==> src/rtl/ni_packetizer_pkg.sv <==
// Shared constants for the NI packetizer: VC count, flit type codes, head-flit field layout.
package ni_packetizer_pkg;

    localparam int NUM_VC   = 4;
    localparam int VC_IDX_W = $clog2(NUM_VC);

    localparam logic [1:0] FT_HEAD   = 2'b00;
    localparam logic [1:0] FT_BODY   = 2'b01;
    localparam logic [1:0] FT_TAIL   = 2'b10;
    localparam logic [1:0] FT_SINGLE = 2'b11;

    localparam int HF_DST_LSB     = 0;
    localparam int HF_Y_LSB       = 8;
    localparam int HF_X_LSB       = 12;
    localparam int HF_LEN_LSB     = 16;
    localparam int HEAD_PAYLOAD_W = 24;

    localparam logic [1:0] ST_IDLE = 2'd0;
    localparam logic [1:0] ST_HEAD = 2'd1;
    localparam logic [1:0] ST_BODY = 2'd2;

    function automatic logic [HEAD_PAYLOAD_W-1:0] head_payload(
        input logic [7:0] dst,
        input logic [3:0] x,
        input logic [3:0] y,
        input logic [7:0] len
    );
        logic [HEAD_PAYLOAD_W-1:0] p;
        p = '0;
        p[HF_DST_LSB +: 8] = dst;
        p[HF_Y_LSB   +: 4] = y;
        p[HF_X_LSB   +: 4] = x;
        p[HF_LEN_LSB +: 8] = len;
        return p;
    endfunction

    function automatic logic [NUM_VC-1:0] vc_onehot(input logic [VC_IDX_W-1:0] idx);
        return NUM_VC'(1) << idx;
    endfunction

endpackage

==> src/rtl/ni_packetizer_vc_credit_counter.sv <==
// Per-VC downstream credit counter: starts full, +1 on credit return, -1 on send.
module vc_credit_counter #(
    parameter int DEPTH = 4,
    parameter int CW    = $clog2(DEPTH + 1)
) (
    input  logic          clk,
    input  logic          rst,
    input  logic          inc_i,
    input  logic          dec_i,
    output logic [CW-1:0] count_o,
    output logic          nonzero_o
);

    localparam logic [CW-1:0] MAX_CNT = CW'(DEPTH);

    logic [CW-1:0] count_q, count_d;

    always_comb begin
        count_d = count_q;
        if (inc_i && !dec_i) begin
            if (count_q != MAX_CNT) count_d = count_q + CW'(1);
        end else if (dec_i && !inc_i) begin
            if (count_q != '0) count_d = count_q - CW'(1);
        end
    end

    always_ff @(posedge clk) begin
        if (rst) count_q <= MAX_CNT;
        else     count_q <= count_d;
    end

    assign count_o   = count_q;
    assign nonzero_o = (count_q != '0);

    // A credit returned into a full counter means the downstream buffer lied.
    credit_overflow_a: assert property (@(posedge clk) disable iff (rst)
        !(inc_i && !dec_i && (count_q == MAX_CNT)));

endmodule

==> src/rtl/ni_packetizer.sv <==
// NI injection: turns descriptors plus payload into head/body/tail flits on a per-packet VC.
module ni_packetizer
    import ni_packetizer_pkg::*;
#(
    parameter int CUR_X     = 0,
    parameter int CUR_Y     = 0,
    parameter int FLIT_W    = 32,
    parameter int BUF_DEPTH = 4,
    localparam int CW       = $clog2(BUF_DEPTH + 1)
) (
    input  logic                         clk,
    input  logic                         rst,
    input  logic                         pkt_valid,
    output logic                         pkt_ready,
    input  logic [7:0]                   pkt_dst,
    input  logic [7:0]                   pkt_len,
    input  logic                         data_valid,
    output logic                         data_ready,
    input  logic [FLIT_W-3:0]            data_in,
    output logic                         flit_valid,
    output logic [FLIT_W-1:0]            flit_out,
    output logic [NUM_VC-1:0]            flit_vc,
    input  logic [NUM_VC-1:0]            credit_in,
    output logic [1:0]                   dbg_state,
    output logic [NUM_VC-1:0][CW-1:0]    dbg_credits
);

    logic [1:0]              state_q, state_d;
    logic [7:0]              rem_q, rem_d;
    logic [7:0]              dst_q, len_q;
    logic [VC_IDX_W-1:0]     vc_q, rr_q;
    logic                    flit_valid_q;
    logic [FLIT_W-1:0]       flit_q;
    logic [NUM_VC-1:0]       flit_vc_q;

    logic [NUM_VC-1:0][CW-1:0] credit_cnt;
    logic [NUM_VC-1:0]       credit_nz;
    logic [NUM_VC-1:0]       credit_dec;
    logic                    sel_found;
    logic [VC_IDX_W-1:0]     sel_idx, cand;
    logic                    head_fire, body_fire;
    logic [FLIT_W-1:0]       head_flit;

    // Round-robin search from rr_q; NUM_VC is a power of two so the index wraps naturally.
    always_comb begin
        sel_found = 1'b0;
        sel_idx   = rr_q;
        cand      = rr_q;
        for (int i = 0; i < NUM_VC; i++) begin
            cand = rr_q + VC_IDX_W'(i);
            if (!sel_found && credit_nz[cand]) begin
                sel_found = 1'b1;
                sel_idx   = cand;
            end
        end
    end

    assign pkt_ready  = !rst && (state_q == ST_IDLE);
    assign data_ready = !rst && (state_q == ST_BODY) && credit_nz[vc_q];
    assign head_fire  = (state_q == ST_HEAD) && sel_found;
    assign body_fire  = data_valid && data_ready;

    always_comb begin
        head_flit = '0;
        head_flit[FLIT_W-1 -: 2] = (len_q == 8'd0) ? FT_SINGLE : FT_HEAD;
        head_flit[HEAD_PAYLOAD_W-1:0] = head_payload(dst_q, 4'(CUR_X), 4'(CUR_Y), len_q);
    end

    always_comb begin
        credit_dec = '0;
        if (head_fire) credit_dec[sel_idx] = 1'b1;
        if (body_fire) credit_dec[vc_q]    = 1'b1;
    end

    always_comb begin
        state_d = state_q;
        rem_d   = rem_q;
        case (state_q)
            ST_IDLE: begin
                if (pkt_valid) begin
                    state_d = ST_HEAD;
                    rem_d   = pkt_len;
                end
            end
            ST_HEAD: begin
                if (sel_found) state_d = (len_q == 8'd0) ? ST_IDLE : ST_BODY;
            end
            ST_BODY: begin
                if (body_fire) begin
                    rem_d = rem_q - 8'd1;
                    if (rem_q == 8'd1) state_d = ST_IDLE;
                end
            end
            default: state_d = ST_IDLE;
        endcase
    end

    always_ff @(posedge clk) begin
        if (rst) begin
            state_q      <= ST_IDLE;
            rem_q        <= '0;
            dst_q        <= '0;
            len_q        <= '0;
            vc_q         <= '0;
            rr_q         <= '0;
            flit_valid_q <= 1'b0;
            flit_q       <= '0;
            flit_vc_q    <= '0;
        end else begin
            state_q      <= state_d;
            rem_q        <= rem_d;
            flit_valid_q <= head_fire || body_fire;
            if (state_q == ST_IDLE && pkt_valid) begin
                dst_q <= pkt_dst;
                len_q <= pkt_len;
            end
            if (head_fire) begin
                flit_q    <= head_flit;
                flit_vc_q <= vc_onehot(sel_idx);
                vc_q      <= sel_idx;
                rr_q      <= sel_idx + VC_IDX_W'(1);
            end else if (body_fire) begin
                flit_q    <= {(rem_q == 8'd1) ? FT_TAIL : FT_BODY, data_in};
                flit_vc_q <= vc_onehot(vc_q);
            end
        end
    end

    for (genvar v = 0; v < NUM_VC; v++) begin : g_vc
        vc_credit_counter #(
            .DEPTH (BUF_DEPTH),
            .CW    (CW)
        ) u_cnt (
            .clk       (clk),
            .rst       (rst),
            .inc_i     (credit_in[v]),
            .dec_i     (credit_dec[v]),
            .count_o   (credit_cnt[v]),
            .nonzero_o (credit_nz[v])
        );
    end

    assign flit_valid  = flit_valid_q;
    assign flit_out    = flit_q;
    assign flit_vc     = flit_vc_q;
    assign dbg_state   = state_q;
    assign dbg_credits = credit_cnt;

endmodule

==> config.mk <==
export PLATFORM = asap7
export DESIGN_NAME = ni_packetizer
export DESIGN_NICKNAME = d
export VERILOG_FILES = /design/src/rtl/ni_packetizer_pkg.sv /design/src/rtl/ni_packetizer_vc_credit_counter.sv /design/src/rtl/ni_packetizer.sv
export SDC_FILE = /design/constraint.sdc
export NUM_CORES = 1
export LEC_CHECK = 0
export BUFFER_PORTS_ARGS = -buffer_cell BUFx2_ASAP7_75t_R
export CORE_ASPECT_RATIO = 0.75
export CORE_MARGIN = 1
export CORE_UTILIZATION = 49
export CORNER = TC
export CTS_BUF_LIST = BUFx4_ASAP7_75t_R
export DETAILED_ROUTE_END_ITERATION = 16
export MAX_ROUTING_LAYER = M5
export PLACE_DENSITY = 0.77
export SLEW_MARGIN = 20
export SYNTH_ARGS = -nofsm -noshare
export SYNTH_HDL_FRONTEND = slang
export SYNTH_SLANG_ARGS = --single-unit
==> constraint.sdc <==
# times in ps, capacitances in fF
create_clock -name clk -period 365 [get_ports clk]
set_clock_uncertainty 5 [all_clocks]
set_input_delay 54.75 -clock clk [delete_from_list [all_inputs] [get_ports clk]]
set_output_delay 54.75 -clock clk [all_outputs]
set_load 1 [all_outputs]
==> asap7_excerpts/config.mk <==
# Some lines of asap7/config.mk
# A value set with ?= is a default, which the design's own settings replace.
export DONT_USE_CELLS          = *x1p*_ASAP7* *xp*_ASAP7*
export DONT_USE_CELLS          += SDF* ICG*
export IO_PLACER_H             ?= M4
export IO_PLACER_V             ?= M5
export PLACE_DENSITY ?= 0.60
export MIN_ROUTING_LAYER       ?= M2
export MIN_CLK_ROUTING_LAYER   ?= M4
export MAX_ROUTING_LAYER       ?= M7
==> asap7_excerpts/tech.lef <==
# Some lines of asap7/lef/asap7_tech_1x_201209.lef
LAYER M2
  TYPE ROUTING ;
  DIRECTION HORIZONTAL ;
  WIDTH 0.018 ;
  PITCH 0.045 0.036 ;
END M2
LAYER M3
  TYPE ROUTING ;
  DIRECTION VERTICAL ;
  PITCH 0.036 ;
  WIDTH 0.018 ;
END M3
LAYER M4
  TYPE ROUTING ;
  DIRECTION HORIZONTAL ;
  PITCH 0.048 ;
  WIDTH 0.024 ;
END M4
LAYER M5
  TYPE ROUTING ;
  DIRECTION VERTICAL ;
  PITCH 0.048 ;
  WIDTH 0.024 ;
END M5
LAYER M6
  TYPE ROUTING ;
  DIRECTION HORIZONTAL ;
  PITCH 0.064 ;
  WIDTH 0.032 ;
END M6
LAYER M7
  TYPE ROUTING ;
  DIRECTION VERTICAL ;
  PITCH 0.064 ;
  WIDTH 0.032 ;
  TYPE ROUTING ;
  DIRECTION VERTICAL ;
END M7
# Some lines of asap7/lef/asap7sc7p5t_28_R_1x_220121a.lef
SITE asap7sc7p5t
  CLASS CORE ;
  SIZE 0.054 BY 0.270 ;
END asap7sc7p5t
==> asap7_excerpts/setRC.tcl <==
# Some lines of asap7/setRC.tcl
# Resistance in kohm and capacitance in fF, per um of wire. Final timing uses extracted values instead.
set_layer_rc -layer M2 -resistance 4.62311E-02 -capacitance 1.84542E-01
set_layer_rc -layer M3 -resistance 3.63251E-02 -capacitance 1.53955E-01
set_layer_rc -layer M4 -resistance 2.03083E-02 -capacitance 1.89434E-01
set_layer_rc -layer M5 -resistance 1.93005E-02 -capacitance 1.71593E-01
set_layer_rc -layer M6 -resistance 1.18619E-02 -capacitance 1.76146E-01
set_layer_rc -layer M7 -resistance 1.25311E-02 -capacitance 1.47030E-01
set_wire_rc -signal -resistance 3.23151E-02 -capacitance 1.73323E-01
set_wire_rc -clock -resistance 5.13971E-02 -capacitance 1.44549E-01
==> asap7_excerpts/cells.lib <==
/* Parts of the Liberty data used for synthesis and timing (excerpt, values as in the source).
   Cells: for some kinds of gate, the type with the most total area after synthesis of run 1. It
   also covers part of the worst setup path after layout of run 1. Some of that path's arcs have
   their delay table, with only the index points near the path's slews and loads. Of an arc's
   conditions, only those that set its delay on the path are kept. The other tables are samples, cut
   to their first index points. All files have the units and conditions of the first. Other cells,
   attributes and tables are omitted. */
/* asap7/lib/NLDM/asap7sc7p5t_AO_RVT_TT_nldm_211120.lib.gz */
library (asap7sc7p5t_AO_RVT_TT_nldm_211120) {
  delay_model : table_lookup;
  capacitive_load_unit (1,ff);
  leakage_power_unit : "1pW";
  time_unit : "1ps";
  voltage_unit : "1V";
  input_threshold_pct_fall : 50;
  input_threshold_pct_rise : 50;
  nom_temperature : 25;
  nom_voltage : 0.7;
  output_threshold_pct_fall : 50;
  output_threshold_pct_rise : 50;
  slew_lower_threshold_pct_fall : 10;
  slew_lower_threshold_pct_rise : 10;
  slew_upper_threshold_pct_fall : 90;
  slew_upper_threshold_pct_rise : 90;
  operating_conditions (PVT_0P7V_25C) {
    process : 1;
    temperature : 25;
    voltage : 0.7;
  }
  lu_table_template (delay_template_7x7_x1) {
    variable_1 : input_net_transition;
    variable_2 : total_output_net_capacitance;
  }
  cell (AO21x1_ASAP7_75t_R) {
    area : 0.08748;
    leakage_power () {
      value : 121.333;
    }
    pin (Y) {
      direction : output;
      function : "(A1 * A2) + (B)";
    }
    pin (A1) {
      direction : input;
      capacitance : 0.556025;
    }
    pin (A2) {
      direction : input;
      capacitance : 0.57002;
    }
    pin (B) {
      direction : input;
      capacitance : 0.570737;
    }
  }
  cell (AO31x2_ASAP7_75t_R) {
    area : 0.23328;
    pin (Y) {
      direction : output;
      function : "(A1 * A2 * A3) + (B)";
      timing () {
        related_pin : "A3";
        timing_sense : positive_unate;
        timing_type : combinational;
        cell_fall (delay_template_7x7_x1) {
          index_1 ("10, 20, 40");
          index_2 ("1.44, 2.88, 5.76");
          values ( \
            "21.6734, 24.7576, 30.0473", \
            "24.3187, 27.3941, 32.6787", \
            "28.8561, 31.9973, 37.3423" \
          );
        }
      }
    }
    pin (A1) {
      direction : input;
      capacitance : 1.10756;
    }
    pin (A2) {
      direction : input;
      capacitance : 1.03094;
    }
    pin (A3) {
      direction : input;
      capacitance : 1.02065;
    }
    pin (B) {
      direction : input;
      capacitance : 0.911775;
    }
  }
}
/* asap7/lib/NLDM/asap7sc7p5t_INVBUF_RVT_TT_nldm_220122.lib.gz */
library (asap7sc7p5t_INVBUF_RVT_TT_nldm_211120) {
  lu_table_template (delay_template_7x7_x1) {
    variable_1 : input_net_transition;
    variable_2 : total_output_net_capacitance;
  }
  cell (BUFx6f_ASAP7_75t_R) {
    area : 0.1458;
    pin (Y) {
      direction : output;
      function : "A";
      timing () {
        related_pin : "A";
        timing_sense : positive_unate;
        timing_type : combinational;
        cell_fall (delay_template_7x7_x1) {
          index_1 ("20, 40");
          index_2 ("5.76, 11.52");
          values ( \
            "23.4789, 27.2467", \
            "29.6023, 33.501" \
          );
        }
      }
    }
    pin (A) {
      direction : input;
      capacitance : 1.20287;
    }
  }
  cell (INVx1_ASAP7_75t_R) {
    area : 0.04374;
    leakage_power () {
      value : 51.1588;
    }
    pin (Y) {
      direction : output;
      function : "!A";
    }
    pin (A) {
      direction : input;
      capacitance : 0.619928;
    }
  }
}
/* asap7/lib/NLDM/asap7sc7p5t_OA_RVT_TT_nldm_211120.lib.gz */
library (asap7sc7p5t_OA_RVT_TT_nldm_211120) {
  lu_table_template (delay_template_7x7_x1) {
    variable_1 : input_net_transition;
    variable_2 : total_output_net_capacitance;
  }
  power_lut_template (power_template_7x7_x1) {
    variable_1 : input_transition_time;
    variable_2 : total_output_net_capacitance;
  }
  cell (OA211x2_ASAP7_75t_R) {
    area : 0.11664;
    leakage_power () {
      value : 158.446;
    }
    pin (Y) {
      direction : output;
      function : "(A1 * B * C) + (A2 * B * C)";
      internal_power () {
        related_pin : "C";
        when : "(!A1 * A2 * B)";
        rise_power (power_template_7x7_x1) {
          index_1 ("5, 10");
          index_2 ("1.44, 2.88, 5.76");
          values ( \
            "0.182451, 0.188444, 0.196101", \
            "0.18054, 0.186668, 0.194851" \
          );
        }
      }
    }
    pin (A1) {
      direction : input;
      capacitance : 0.488092;
    }
    pin (A2) {
      direction : input;
      capacitance : 0.516908;
    }
    pin (B) {
      direction : input;
      capacitance : 0.393812;
    }
    pin (C) {
      direction : input;
      capacitance : 0.404454;
    }
  }
  cell (OA33x2_ASAP7_75t_R) {
    area : 0.1458;
    pin (Y) {
      direction : output;
      function : "(A1 * B1) + (A1 * B2) + (A1 * B3) + (A2 * B1) + (A2 * B2) + (A2 * B3) + (A3 * B1) + (A3 * B2) + (A3 * B3)";
      timing () {
        related_pin : "B1";
        timing_sense : positive_unate;
        timing_type : combinational;
        when : "(A1 * !A2 * !A3 * !B2 * !B3)";
        cell_fall (delay_template_7x7_x1) {
          index_1 ("10, 20, 40");
          index_2 ("1.44, 2.88");
          values ( \
            "38.4157, 43.1058", \
            "40.2446, 44.9277", \
            "43.8988, 48.5719" \
          );
        }
      }
    }
    pin (A1) {
      direction : input;
      capacitance : 0.515753;
    }
    pin (A2) {
      direction : input;
      capacitance : 0.48583;
    }
    pin (A3) {
      direction : input;
      capacitance : 0.550441;
    }
    pin (B1) {
      direction : input;
      capacitance : 0.548862;
    }
    pin (B2) {
      direction : input;
      capacitance : 0.529477;
    }
    pin (B3) {
      direction : input;
      capacitance : 0.585068;
    }
  }
}
/* asap7/lib/NLDM/asap7sc7p5t_SEQ_RVT_TT_nldm_220123.lib */
library (asap7sc7p5t_SEQ_RVT_TT_nldm_220123) {
  power_lut_template (passive_power_template_7x1) {
    variable_1 : input_transition_time;
  }
  cell (DFFHQNx1_ASAP7_75t_R) {
    area : 0.2916;
    leakage_power () {
      value : 229.737;
    }
    pin (QN) {
      direction : output;
      function : "IQN";
    }
    pin (CLK) {
      direction : input;
      capacitance : 0.474736;
      internal_power () {
        when : "(!D * !QN)";
        fall_power (passive_power_template_7x1) {
          index_1 ("5, 10, 20");
          values ( \
            "0.573837, 0.570405, 0.564506" \
          );
        }
      }
    }
    pin (D) {
      direction : input;
      capacitance : 0.558822;
    }
    ff (IQN,IQNN) {
      clocked_on : "CLK";
      next_state : "!D";
    }
  }
}
/* asap7/lib/NLDM/asap7sc7p5t_SIMPLE_RVT_TT_nldm_211120.lib.gz */
library (asap7sc7p5t_SIMPLE_RVT_TT_nldm_211120) {
  lu_table_template (delay_template_7x7_x1) {
    variable_1 : input_net_transition;
    variable_2 : total_output_net_capacitance;
  }
  cell (AND3x1_ASAP7_75t_R) {
    area : 0.08748;
    pin (Y) {
      direction : output;
      function : "(A * B * C)";
      timing () {
        related_pin : "B";
        timing_sense : positive_unate;
        timing_type : combinational;
        cell_fall (delay_template_7x7_x1) {
          index_1 ("10, 20, 40");
          index_2 ("0.72, 1.44, 2.88");
          values ( \
            "16.3601, 19.0343, 23.9222", \
            "19.7583, 22.4385, 27.3335", \
            "24.8667, 27.6454, 32.6509" \
          );
        }
      }
    }
    pin (A) {
      direction : input;
      capacitance : 0.589755;
    }
    pin (B) {
      direction : input;
      capacitance : 0.553015;
    }
    pin (C) {
      direction : input;
      capacitance : 0.55229;
    }
  }
  cell (NAND2x1_ASAP7_75t_R) {
    area : 0.08748;
    leakage_power () {
      value : 91.2355;
    }
    pin (Y) {
      direction : output;
      function : "(!A) + (!B)";
    }
    pin (A) {
      direction : input;
      capacitance : 0.990183;
    }
    pin (B) {
      direction : input;
      capacitance : 0.990331;
    }
  }
}
-- Cells and area after synthesis of run 1, for the excerpt's cell types
- instances and area (library cell ; number ; area of all instances (um^2)):
    DFFHQNx1 ; 79 ; 23.036
    OA211x2 ; 41 ; 4.782
    NAND2x1 ; 52 ; 4.549
    INVx1 ; 81 ; 3.543
    AO21x1 ; 30 ; 2.624
    AND3x1 ; 13 ; 1.137
    BUFx6f ; 7 ; 1.021
    AO31x2 ; 3 ; 0.700
    OA33x2 ; 1 ; 0.146
    types not in the excerpt (30) ; 213 ; 22.555
    total ; 520 ; 64.094

-- Slew, load and delay along the final worst setup path of run 1
Loads are pin plus wire capacitance. Wire resistance can move a delay away from a plain table lookup.
- kind: flip-flop to flip-flop
- launch clock arrival: 63.8 ps
- arcs (library cell ; pins ; transitions ; wire delay to the input (ps) ; input slew (ps) ; load (fF) ; arc delay (ps)):
    DFFHQNx1 ; CLK->QN ; rise->fall ; 0.0 ; 24.0 ; 4.46 ; 71.6
    BUFx3 ; A->Y ; fall->fall ; 0.8 ; 47.4 ; 3.24 ; 32.5
    AO31x2 ; A3->Y ; fall->fall ; 0.5 ; 13.6 ; 0.77 ; 21.2
    OA31x2 ; B1->Y ; fall->fall ; 0.1 ; 8.0 ; 0.55 ; 24.9
    OA211x2 ; C->Y ; fall->fall ; 0.0 ; 10.2 ; 5.15 ; 47.2
    OA33x2 ; B1->Y ; fall->fall ; 1.1 ; 29.9 ; 2.26 ; 44.5
    BUFx6f ; A->Y ; fall->fall ; 0.4 ; 20.3 ; 6.44 ; 23.8
    AND3x1 ; B->Y ; fall->fall ; 0.7 ; 12.7 ; 2.01 ; 21.8
    OR3x1 ; B->Y ; fall->fall ; 0.3 ; 17.6 ; 1.32 ; 33.3
    NAND3x1 ; B->Y ; fall->rise ; 0.1 ; 16.9 ; 0.71 ; 16.4
- data arrival time: 405.1 ps
- data required time: 412.4 ps
- path slack: 7.2 ps

==> metrics.cfg, run 1 <==
[power_and_ir_drop]
intPower_mw = 0.3985
clock_power_share_pct = 25.0
p_sw_share_pct = 30.66
pwr-share-seq_pct = 50.7
p_leak_nw = 70.29
p_switching_mw = 0.1762
vdd_drop_max_v = 0.002271
p_comb_share_pct = 24.3
power_density_mw_per_mm2 = 7820

[cts]
hold_buffers = 0
cts_inserted_buffers = 9
clk_pin_slew_ps = 24
clock-sinks = 79
root_buffer = BUFx4
clock_latency_ps = 65
h-tree-depth = 3
cts_tree = done
cts_max_path_buffers = 2

[sta]
fmax_mhz = 2795
final_hold_viol_count = 0
setup_ws_ps = 7.223
finalSetupViolations = 0
fin_crit_ps = 357.8
tns_ps = 0
worst_pin_slew_ps = 138.6
slew_violations = 0
fin_crit_sh_pct = 98.02
relSlewSlack_pct = 56.67
grt_setup_unrepaired = no

[worst_hold_path]
hold_class = input port to register

[die]
die_x_um = 15.21
rows = 36
die_y_um = 11.91
design.portCount = 107
start_util_pct = 50.05
die-area_um2 = 181.0
core_um2 = 128.1

[finish]
final_cells = 695
fin_nets = 672
syn_to_final_growth_pct = 14.67
fillers = 665
drive_gt1_share_pct = 43.66
n_antenna_cell = 0

[setup_path]
cp_slowest_cell = DFFHQNx1
r2r-start = g_vc[3].u_cnt.count_o[1]
cp.required_ps = 412
cp_max_fo = 7
reg2reg_depth = 9
r2r_slack_ps = 7
crit_family = compound AO/OA/AOI/OAI gates
cp-start-kind = register
arrival_ps = 405
crit_buf_inv = 2
setup.worst_path.start = g_vc[3].u_cnt.count_o[1]
path_depth = 9
endpoint = g_vc[3].u_cnt.count_o[2]
critPathKind = register to register
crit_chain = BUFx3, AO31x2, OA31x2, OA211x2, OA33x2, BUFx6f, AND3x1, OR3x1, NAND3x1
critPathMaxStageDelay_ps = 72
r2r_end = g_vc[3].u_cnt.count_o[2]
cp-end-kind = register

[status]
outcome = completed

[detailed_routing]
route.detailed.drc = 0
drt_iter0_markers = 147
drt-total-wl_mm = 1.330
wl_per_cell_um = 1.914
route.antenna.remaining_nets = 0
vias_per_cell = 7.071
vias = 4914
first_pass_iters = 4

[yosys]
synth_nets = 574
synth_seq_cells = 79
yosysWarnings = 1
async_flop_share_pct = 0
synth_ff_type = DFFHQNx1
synth.distinct_cells = 39
syn_area_per_cell_um2 = 0.1233
post_synth_instance_area_um2 = 64.09
synth_cells = 520
seq_area_frac_synth_pct = 35.94

[place]
dp_cells = 678
dp_slack_ps = 7.166
dp_hpwl_um = 994.9
gp_congestion = 0.6235
io_buffers = 106

[job]
drv_cap = 0

[global_route]
grt_pass1_vias = 4605
gr-total-overflow = 0
grt_max_degree = 44
track_usage_pct = 11.98
grt_first_pass_wirelength_mm = 2.148

registers in the layout (all words and copies together) (netlist names):
signal              flops
flit_valid              1
dbg_state               2
rem_q                   8
g_vc.u_cnt.count_o     12
len_q                   8
dst_q                   8
vc_q                    2
rr_q                    2
flit_out               32
flit_vc                 4
power groups by stage:
stage	sequential [mW]	clock, mW	combinational [mW]
after floorplan	0.299	0	0.115
after global placement	0.302	0	0.136
after detailed placement	0.302	0	0.138
after CTS	0.291	0.146	0.138
after global routing	0.292	0.155	0.146
final	0.291	0.144	0.139
layout by cell type (no fill, tap or decap), types with 11 or more instances in the layout:
cell type / Yosys / routed
AO21x1: 30 / 30
OA22x2: 12 / 12
AND3x1: 13 / 13
NAND2x1: 52 / 52
BUFx2: 24 / 106
AND2x2: 21 / 21
OR3x1: 13 / 13
NOR2x1: 27 / 27
INVx1: 81 / 81
OA211x2: 41 / 41
DFFHQNx1: 79 / 78
AOI21x1: 11 / 11
BUFx3: 4 / 16
OA21x2: 33 / 33
tightest hold or removal path, delay by kind of cell:
| kind | cells | cell delay (ps) |
|---|---|---|
| AO/OA/AOI/OAI | 1 | 9 |
| AND/OR/NAND/NOR | 1 | 13 |
| buffers and inverters | 1 | 17 |
final cells by class:
| class | count | area (um^2) | share of cell area [%] |
|---|---|---|---|
| well taps | 72 | 2.100 | 2.857 |
| multi-input cells | 322 | 33.90 | 46.12 |
| repair buffers | 125 | 9.492 | 12.91 |
| clock inverters | 7 | 0.4957 | 0.6745 |
| flip-flops and latches | 79 | 23.05 | 31.36 |
| clock buffers | 9 | 0.9185 | 1.250 |
| inverters | 81 | 3.543 | 4.820 |
synthesized netlist by cell type, types with 4 or more instances:
cell	n	area (um^2)
OR2x2	7	0.6124
AND5x1	5	0.5832
OA31x2	4	0.8748
AND2x2	21	1.837
NAND3x1	4	0.6415
OR4x1	4	0.4082
BUFx6f	7	1.021
OR3x1	13	1.137
OA211x2	41	4.782
BUFx2	24	1.750
OA22x2	12	1.750
AND4x1	10	1.021
OA21x2	33	3.368
AO32x1	6	0.6998
OR5x1	4	0.4666
OAI21x1	5	0.5832
BUFx3	4	0.3499
AND3x1	13	1.137
AO21x1	30	2.624
AOI21x1	11	1.283
DFFHQNx1	79	23.04
NOR2x1	27	2.362
INVx1	81	3.543
NAND2x1	52	4.549
repair_timing:
item | CTS | global route
resized for setup | 0 | 5
setup buffers | 0 | 1
setup endpoints to repair | 0 | 15
per-stage QoR:
stage | hold slack [ps] | util, % | instance area [um^2] | total power [mW]
after floorplan | 59.14 | - | 64.09 | 0.4148
after global placement | 62.54 | 56.12 | 71.88 | 0.4383
after detailed placement | 63.23 | 56.12 | 71.88 | 0.4399
after CTS | 5.992 | 57.23 | 73.29 | 0.5759
after global routing | 4.993 | 57.39 | 73.50 | 0.5935
final | 8.452 | 57.39 | 73.50 | 0.5747
layer usage:
layer	track usage, %	wire length (um)	vias to the layer above
M1	-	-	1970
M2	22.34	563	2540
M4	3.256	143	74
M6	-	0	0
M5	3.829	76	0
M3	15.91	547	330
M7	-	0	-
kinds of logic (layout without fill, tap and decap cells):
| group | after synthesis | in the layout | share of synthesized area [%] |
|---|---|---|---|
| AND/OR/NAND/NOR | 166 | 166 | 24.18 |
| AO/OA/AOI/OAI | 154 | 154 | 28.21 |
| buffers and inverters | 119 | 222 | 11.17 |
| flip-flops | 79 | 79 | 35.94 |
| XOR/XNOR | 2 | 2 | 0.5005 |
worst min-delay path by stage:
stage	from	endpoint	slack, ps	cells past startpoint
final	pkt_len[0]	rem_q[0]	8	3
after global routing	pkt_len[0]	rem_q[0]	5	3
after CTS	pkt_len[0]	rem_q[0]	6	3
after detailed placement	rem_q[4]	rem_q[4]	63	2
after global placement	rem_q[4]	rem_q[4]	63	2
after floorplan	rem_q[4]	rem_q[4]	59	2
Power figures use the tool's default switching activity.
==> inputs of run 2 (changes only) <==
--- a/config.mk
+++ b/config.mk
@@ -6,5 +6,5 @@
 export NUM_CORES = 1
 export LEC_CHECK = 0
-export BUFFER_PORTS_ARGS = -buffer_cell BUFx2_ASAP7_75t_R
+export BUFFER_PORTS_ARGS = -buffer_cell BUFx4_ASAP7_75t_R
 export CORE_ASPECT_RATIO = 0.75
 export CORE_MARGIN = 1
@@ -12,4 +12,5 @@
 export CORNER = TC
 export CTS_BUF_LIST = BUFx4_ASAP7_75t_R
+export CTS_CLUSTER_SIZE = 20
 export DETAILED_ROUTE_END_ITERATION = 16
 export MAX_ROUTING_LAYER = M5
==> constraint.sdc (replaced) <==
# times in ps, capacitances in fF
create_clock -name clk -period 365 [get_ports clk]
set_clock_uncertainty 5 [all_clocks]
set_input_delay 73 -clock clk [delete_from_list [all_inputs] [get_ports clk]]
set_output_delay 73 -clock clk [all_outputs]
set_load 1 [all_outputs]
==> run 2 against run 1 <==
Net effect:
- final cell count grew 1.0%
- highest routed layer unchanged
- sequential cell count is the same
- clock power shrank 3%
- maximum frequency shrank 0.96%
- power grew 1.7%
- wire length grew 3.8%
- sequential share of layout area shrank 1.6 points
- final area grew 5.4%
- die area is the same
- combinational power grew 10%
- hold slack gained 27 ps
==> metrics.cfg, run 2 (synthesis results as in run 1) <==
[cts]
cts_inserted_buffers = 9  ; unchanged
root_buffer = BUFx4
clk_pin_slew_ps = 24  ; about the same
clock_latency_ps = 65  ; about the same
hold_buffers = 0  ; unchanged
h-tree-depth = 3  ; unchanged
clock-sinks = 79  ; unchanged
cts_tree = done
cts_max_path_buffers = 2  ; unchanged

[detailed_routing]
vias_per_cell = 7.075  ; about the same
vias = 4967  ; +1.1%
wl_per_cell_um = 1.967  ; +2.8%
route.detailed.drc = 0  ; unchanged
wl_m4_um = 149  ; +4.2%
wl_m2_um = 589  ; +4.6%
drt_iter0_markers = 171  ; +16%
route.antenna.remaining_nets = 0  ; unchanged
wl_m3_um = 571  ; +4.4%
drt-total-wl_mm = 1.381  ; +3.8%
first_pass_iters = 6  ; +2

[setup_path]
critPathKind = register to primary output
cp_max_fo = 7  ; unchanged
cp_slowest_cell = DFFHQNx1
reg2reg_depth = 8  ; -1
cp-end-kind = primary output
path_depth = 4  ; -5
crit_family = flip-flops
cp.required_ps = 287  ; -125 ps
arrival_ps = 283  ; -122 ps
crit_chain = INVx1, AND2x2, OA211x2, BUFx4
critPathMaxStageDelay_ps = 66  ; -5 ps
cp-start-kind = register
crit_buf_inv = 2  ; unchanged

[power_and_ir_drop]
p_sw_share_pct = 29.37  ; -1.3 points
vdd_drop_max_v = 0.002411  ; +6.2%
intPower_mw = 0.4127  ; +3.6%
pwr-share-seq_pct = 49.9  ; -0.8 points
clock_power_share_pct = 24.0  ; -1.0 points
p_total_mw = 0.5844  ; +1.7%
p_switching_mw = 0.1716  ; -2.6%
p_leak_nw = 79.80  ; +14%
power_density_mw_per_mm2 = 7541  ; -3.6%
p_comb_share_pct = 26.1  ; +1.8 points

[worst_hold_path]
whs_path_depth = 3  ; unchanged
hold_class = input port to register

[die]
die_x_um = 15.21  ; unchanged
core_um2 = 128.1  ; unchanged
die-area_um2 = 181.0  ; unchanged
start_util_pct = 50.05  ; unchanged
rows = 36  ; unchanged
die_y_um = 11.91  ; unchanged
design.portCount = 107  ; unchanged

[sta]
fin_crit_ps = 361.2  ; +3.463 ps
whs_ps = 35.52  ; +27.07 ps
worst_pin_slew_ps = 141.6  ; +2.989 ps
grt_setup_unrepaired = yes
relSlewSlack_pct = 55.74  ; -0.93 points
fmax_mhz = 2768  ; -0.96%
fin_crit_sh_pct = 98.97  ; +0.95 points
final_hold_viol_count = 0  ; unchanged
slew_violations = 0  ; unchanged
finalSetupViolations = 0  ; unchanged

[place]
gp_congestion = 0.6172  ; -1.0%
io_buffers = 106  ; unchanged
dp_cells = 681  ; +0.44%
dp_hpwl_mm = 1.023  ; +2.8%

[finish]
final_cells = 702  ; +1.0%
largest_register_ffs = 32  ; unchanged
layout_commonest_cell = BUFx4
syn_to_final_growth_pct = 20.90
n_antenna_cell = 0  ; unchanged
fin_nets = 679  ; +1.0%
mostFrequentLayoutCells = BUFx4, INVx1, DFFHQNx1, NAND2x1, OA211x2
drive_gt1_share_pct = 44.76  ; +1.1 points

[global_route]
grt_pass1_vias = 4614  ; +0.20%
grt_max_degree = 45  ; +2.3%
grt_first_pass_wirelength_mm = 2.216  ; +3.2%
gr-total-overflow = 0  ; unchanged
track_usage_pct = 12.38  ; +0.40 points

[status]
outcome = completed

[job]
drv_cap = 0  ; unchanged

run 2: path summary, 6_finish.rpt:
kind                                                from                  endpoint  slack [ps]
worst min register to register                  rem_q[7]                  rem_q[7]          64
worst max-delay path                        dbg_state[1]                data_ready           4
worst max register to register  g_vc[3].u_cnt.count_o[2]  g_vc[2].u_cnt.count_o[2]           9
worst min-delay path                          pkt_len[0]                  rem_q[0]          36
run 2: final cells by class:
type | instances | area [um^2]
multi-input combinational | 322 | 34.10
timing repair buffer | 132 | 13.33
sequential | 79 | 23.05
fill | 689 | 50.58
inverter | 81 | 3.543
tap | 72 | 2.100
clock buffer | 10 | 1.021
clock inverter | 6 | 0.3499
run 2: worst reg2reg max path: cells and delay by family, from the launching register on:
kind / cells / stage delay [ps]
compound gates: 1 / 36
buf+inv: 2 / 36
flops: 1 / 64
simple gates: 5 / 210
run 2: timing repair:
action / CTS / global route
pin swaps: 0 / 3
setup buffers: 2 / 3
setup endpoints to repair: 5 / 7
endpoints found under the hold margin: 0 / 0
gates cloned: 0 / 0
gates resized for setup: 3 / 5
run 2: metrics by stage:
step,setup slack [ps],setup TNS (ps),util (%),cell area [um^2]
after floorplan,8.767,0,-,64.09
after global placement,2.148,0,58.83,75.35
after detailed placement,-1.975,-7.205,58.83,75.35
after CTS,2.012,0,60.12,77.00
after global routing,-7.272,-7.272,60.51,77.49
final,3.760,0,60.51,77.49
run 2: metal layers:
| metal | up-vias | global-route usage [%] | part of all wire [%] |
|---|---|---|---|
| M7 | - | - | 0 |
| M6 | 0 | - | 0 |
| M5 | 0 | 3.453 | 5.1 |
| M4 | 74 | 3.344 | 11 |
| M3 | 314 | 16.31 | 41 |
| M2 | 2595 | 23.70 | 43 |
| M1 | 1984 | - | - |
run 2: power by group through the flow:
stage / Sequential (mW) / Combinational (mW) / Clock [mW]
floorplan: 0.299 / 0.115 / 0
global route: 0.293 / 0.160 / 0.150
global placement: 0.302 / 0.149 / 0
CTS: 0.292 / 0.151 / 0.142
finish: 0.292 / 0.153 / 0.140
detailed placement: 0.303 / 0.150 / 0
==> inputs of run 3 (changes only) <==
==> constraint.sdc (replaced) <==
# times in ps, capacitances in fF
create_clock -name clk -period 365 [get_ports clk]
set_clock_uncertainty 5 [all_clocks]
set_input_delay 18.25 -clock clk [delete_from_list [all_inputs] [get_ports clk]]
set_output_delay 18.25 -clock clk [all_outputs]
set_load 1 [all_outputs]
==> run 3 against run 2 <==
Net effect:
- worst setup slack better by 4.6 ps
- combinational power up 4%
- die area unchanged
- core utilization up 1.8 points
- sequential power about the same
- critical path type is now register to register
==> metrics.cfg, run 3 (synthesis results as in run 1) <==
[sta]
fmax_mhz = 2804  ; +1.3%
relSlewSlack_pct = 55.08  ; -0.66 points
finalSetupViolations = 0  ; unchanged
slew_violations = 0  ; unchanged
setup_ws_ps = 8.363  ; +4.604 ps
fin_crit_sh_pct = 97.71  ; -1.3 points
worst_pin_slew_ps = 143.7  ; +2.099 ps
final_hold_viol_count = 0  ; unchanged
fin_crit_ps = 356.6  ; -4.604 ps

[global_route]
grt_first_pass_wirelength_mm = 2.221  ; +0.23%
grt_max_degree = 41  ; -8.9%
grt_pass1_vias = 4777  ; +3.5%
gr-total-overflow = 0  ; unchanged
track_usage_pct = 12.44  ; +0.052 points

[detailed_routing]
wl_m4_um = 161  ; +8.1%
wl_m2_um = 572  ; -2.9%
route.detailed.drc = 0  ; unchanged
vias = 5104  ; +2.8%
wl_m3_um = 613  ; +7.4%
route.antenna.remaining_nets = 0  ; unchanged
vias_per_cell = 6.907  ; -2.4%
wl_per_cell_um = 1.905  ; -3.1%
first_pass_iters = 4  ; -2
drt-total-wl_mm = 1.408  ; +2.0%
drt_iter0_markers = 156  ; -8.8%

[die]
rows = 36  ; unchanged
design.portCount = 107  ; unchanged
die_x_um = 15.21  ; unchanged
die-area_um2 = 181.0  ; unchanged
start_util_pct = 50.05  ; unchanged
core_um2 = 128.1  ; unchanged
die_y_um = 11.91  ; unchanged

[setup_path]
cp-start-kind = register
critPathKind = register to register
cp-end-kind = register
cp.required_ps = 421  ; +134 ps
cp_max_fo = 6  ; -1
arrival_ps = 413  ; +130 ps
reg2reg_depth = 7  ; -1

[finish]
largest_register_ffs = 32  ; unchanged
fin_nets = 718  ; +5.7%
syn_to_final_growth_pct = 24.59
final_cells = 739  ; +5.3%
fillers = 650  ; -5.7%
layout_commonest_cell = BUFx4
regArea_um2 = 23.05  ; unchanged
mostFrequentLayoutCells = BUFx4, INVx1, DFFHQNx1, NAND2x1, BUFx2
fin_util_pct = 62.35  ; +1.8 points
multi_input_area_um2 = 33.91  ; -0.56%
drive_gt1_share_pct = 47.53  ; +2.8 points
n_antenna_cell = 0  ; unchanged

[power_and_ir_drop]
power_density_mw_per_mm2 = 7396  ; -1.9%
p_total_mw = 0.5906  ; +1.1%
p_leak_nw = 81.15  ; +1.7%
vdd_drop_max_v = 0.002482  ; +2.9%

[worst_hold_path]
whs_path_depth = 3  ; unchanged
hold_class = input port to register

[place]
dp_cells = 679  ; -0.29%
dp_slack_ps = 6.027  ; +8.002 ps
gp_congestion = 0.6541  ; +6.0%
dp_hpwl_mm = 1.031  ; +0.83%
io_buffers = 106  ; unchanged

[cts]
clk_pin_slew_ps = 23  ; about the same
root_buffer = BUFx4
clock-sinks = 79  ; unchanged
h-tree-depth = 3  ; unchanged
cts_tree = done
cts_inserted_buffers = 9  ; unchanged
cts_max_path_buffers = 2  ; unchanged
clock_latency_ps = 64  ; about the same

[status]
outcome = completed

[job]
drv_cap = 0  ; unchanged

==> run 3: changes by cell type in the layout (fill, tap and decap cells not counted), sizes merged <==
cell | before | now
BUF | 142 | 182
INV | 87 | 84
==> run 3: timing repair <==
item                       in CTS  in global routing
resized for setup               0                  3
setup endpoints to repair       0                 14
setup buffers                   0                  3
hold endpoints to repair       32                 11
hold buffers                   32                 11
==> run 3: stage by stage <==
stage               setup TNS, ps  hold slack [ps]  cell area (um^2)
floorplan                       0            22.69             64.09
global placement                0            49.76             75.12
detailed placement              0            49.57             75.12
CTS                             0            1.229             78.75
global route             -0.09756          0.09954             79.85
finish                          0            3.682             79.85
==> run 3: layer usage <==
metal	GRT usage, %	vias up	share of wire [%]
M1	-	2060	-
M3	17.51	316	44
M6	-	0	0
M4	4.004	69	11
M2	22.48	2659	41
M5	2.819	0	4.3
M7	-	-	0
==> run 3: final cells by class <==
| cell class | count | share of cell area, % |
|---|---|---|
| clock buffer | 11 | 1.406 |
| tap | 72 | 2.629 |
| inverter | 81 | 4.437 |
| timing repair buffer | 171 | 19.97 |
| clock inverter | 3 | 0.2191 |
| sequential | 79 | 28.87 |
| multi-input combinational | 322 | 42.47 |
==> run 3: final timing paths <==
path | startpoint | slack, ps | to
worst max-delay path | g_vc[2].u_cnt.count_o[2] | 8 | g_vc[2].u_cnt.count_o[2]
worst max register to register | g_vc[2].u_cnt.count_o[2] | 8 | g_vc[2].u_cnt.count_o[2]
worst min register to register | rem_q[7] | 63 | rem_q[7]
worst min-delay path | data_in[25] | 4 | flit_out[25]
==> run 3: report_power, final <==
| part | internal (mW) | switching, mW |
|---|---|---|
| combinational | 0.0859 | 0.0730 |
| clock | 0.0561 | 0.0839 |
| sequential | 0.278 | 0.0134 |
==> run 3: critical path, stage by stage (launching register included) <==
cell	delay (ps)
DFFHQNx1	72
NAND3x1	24
OR5x1	67
AND2x2	40
AO21x1	38
OR5x1	57
AND3x1	21
OR3x1	28
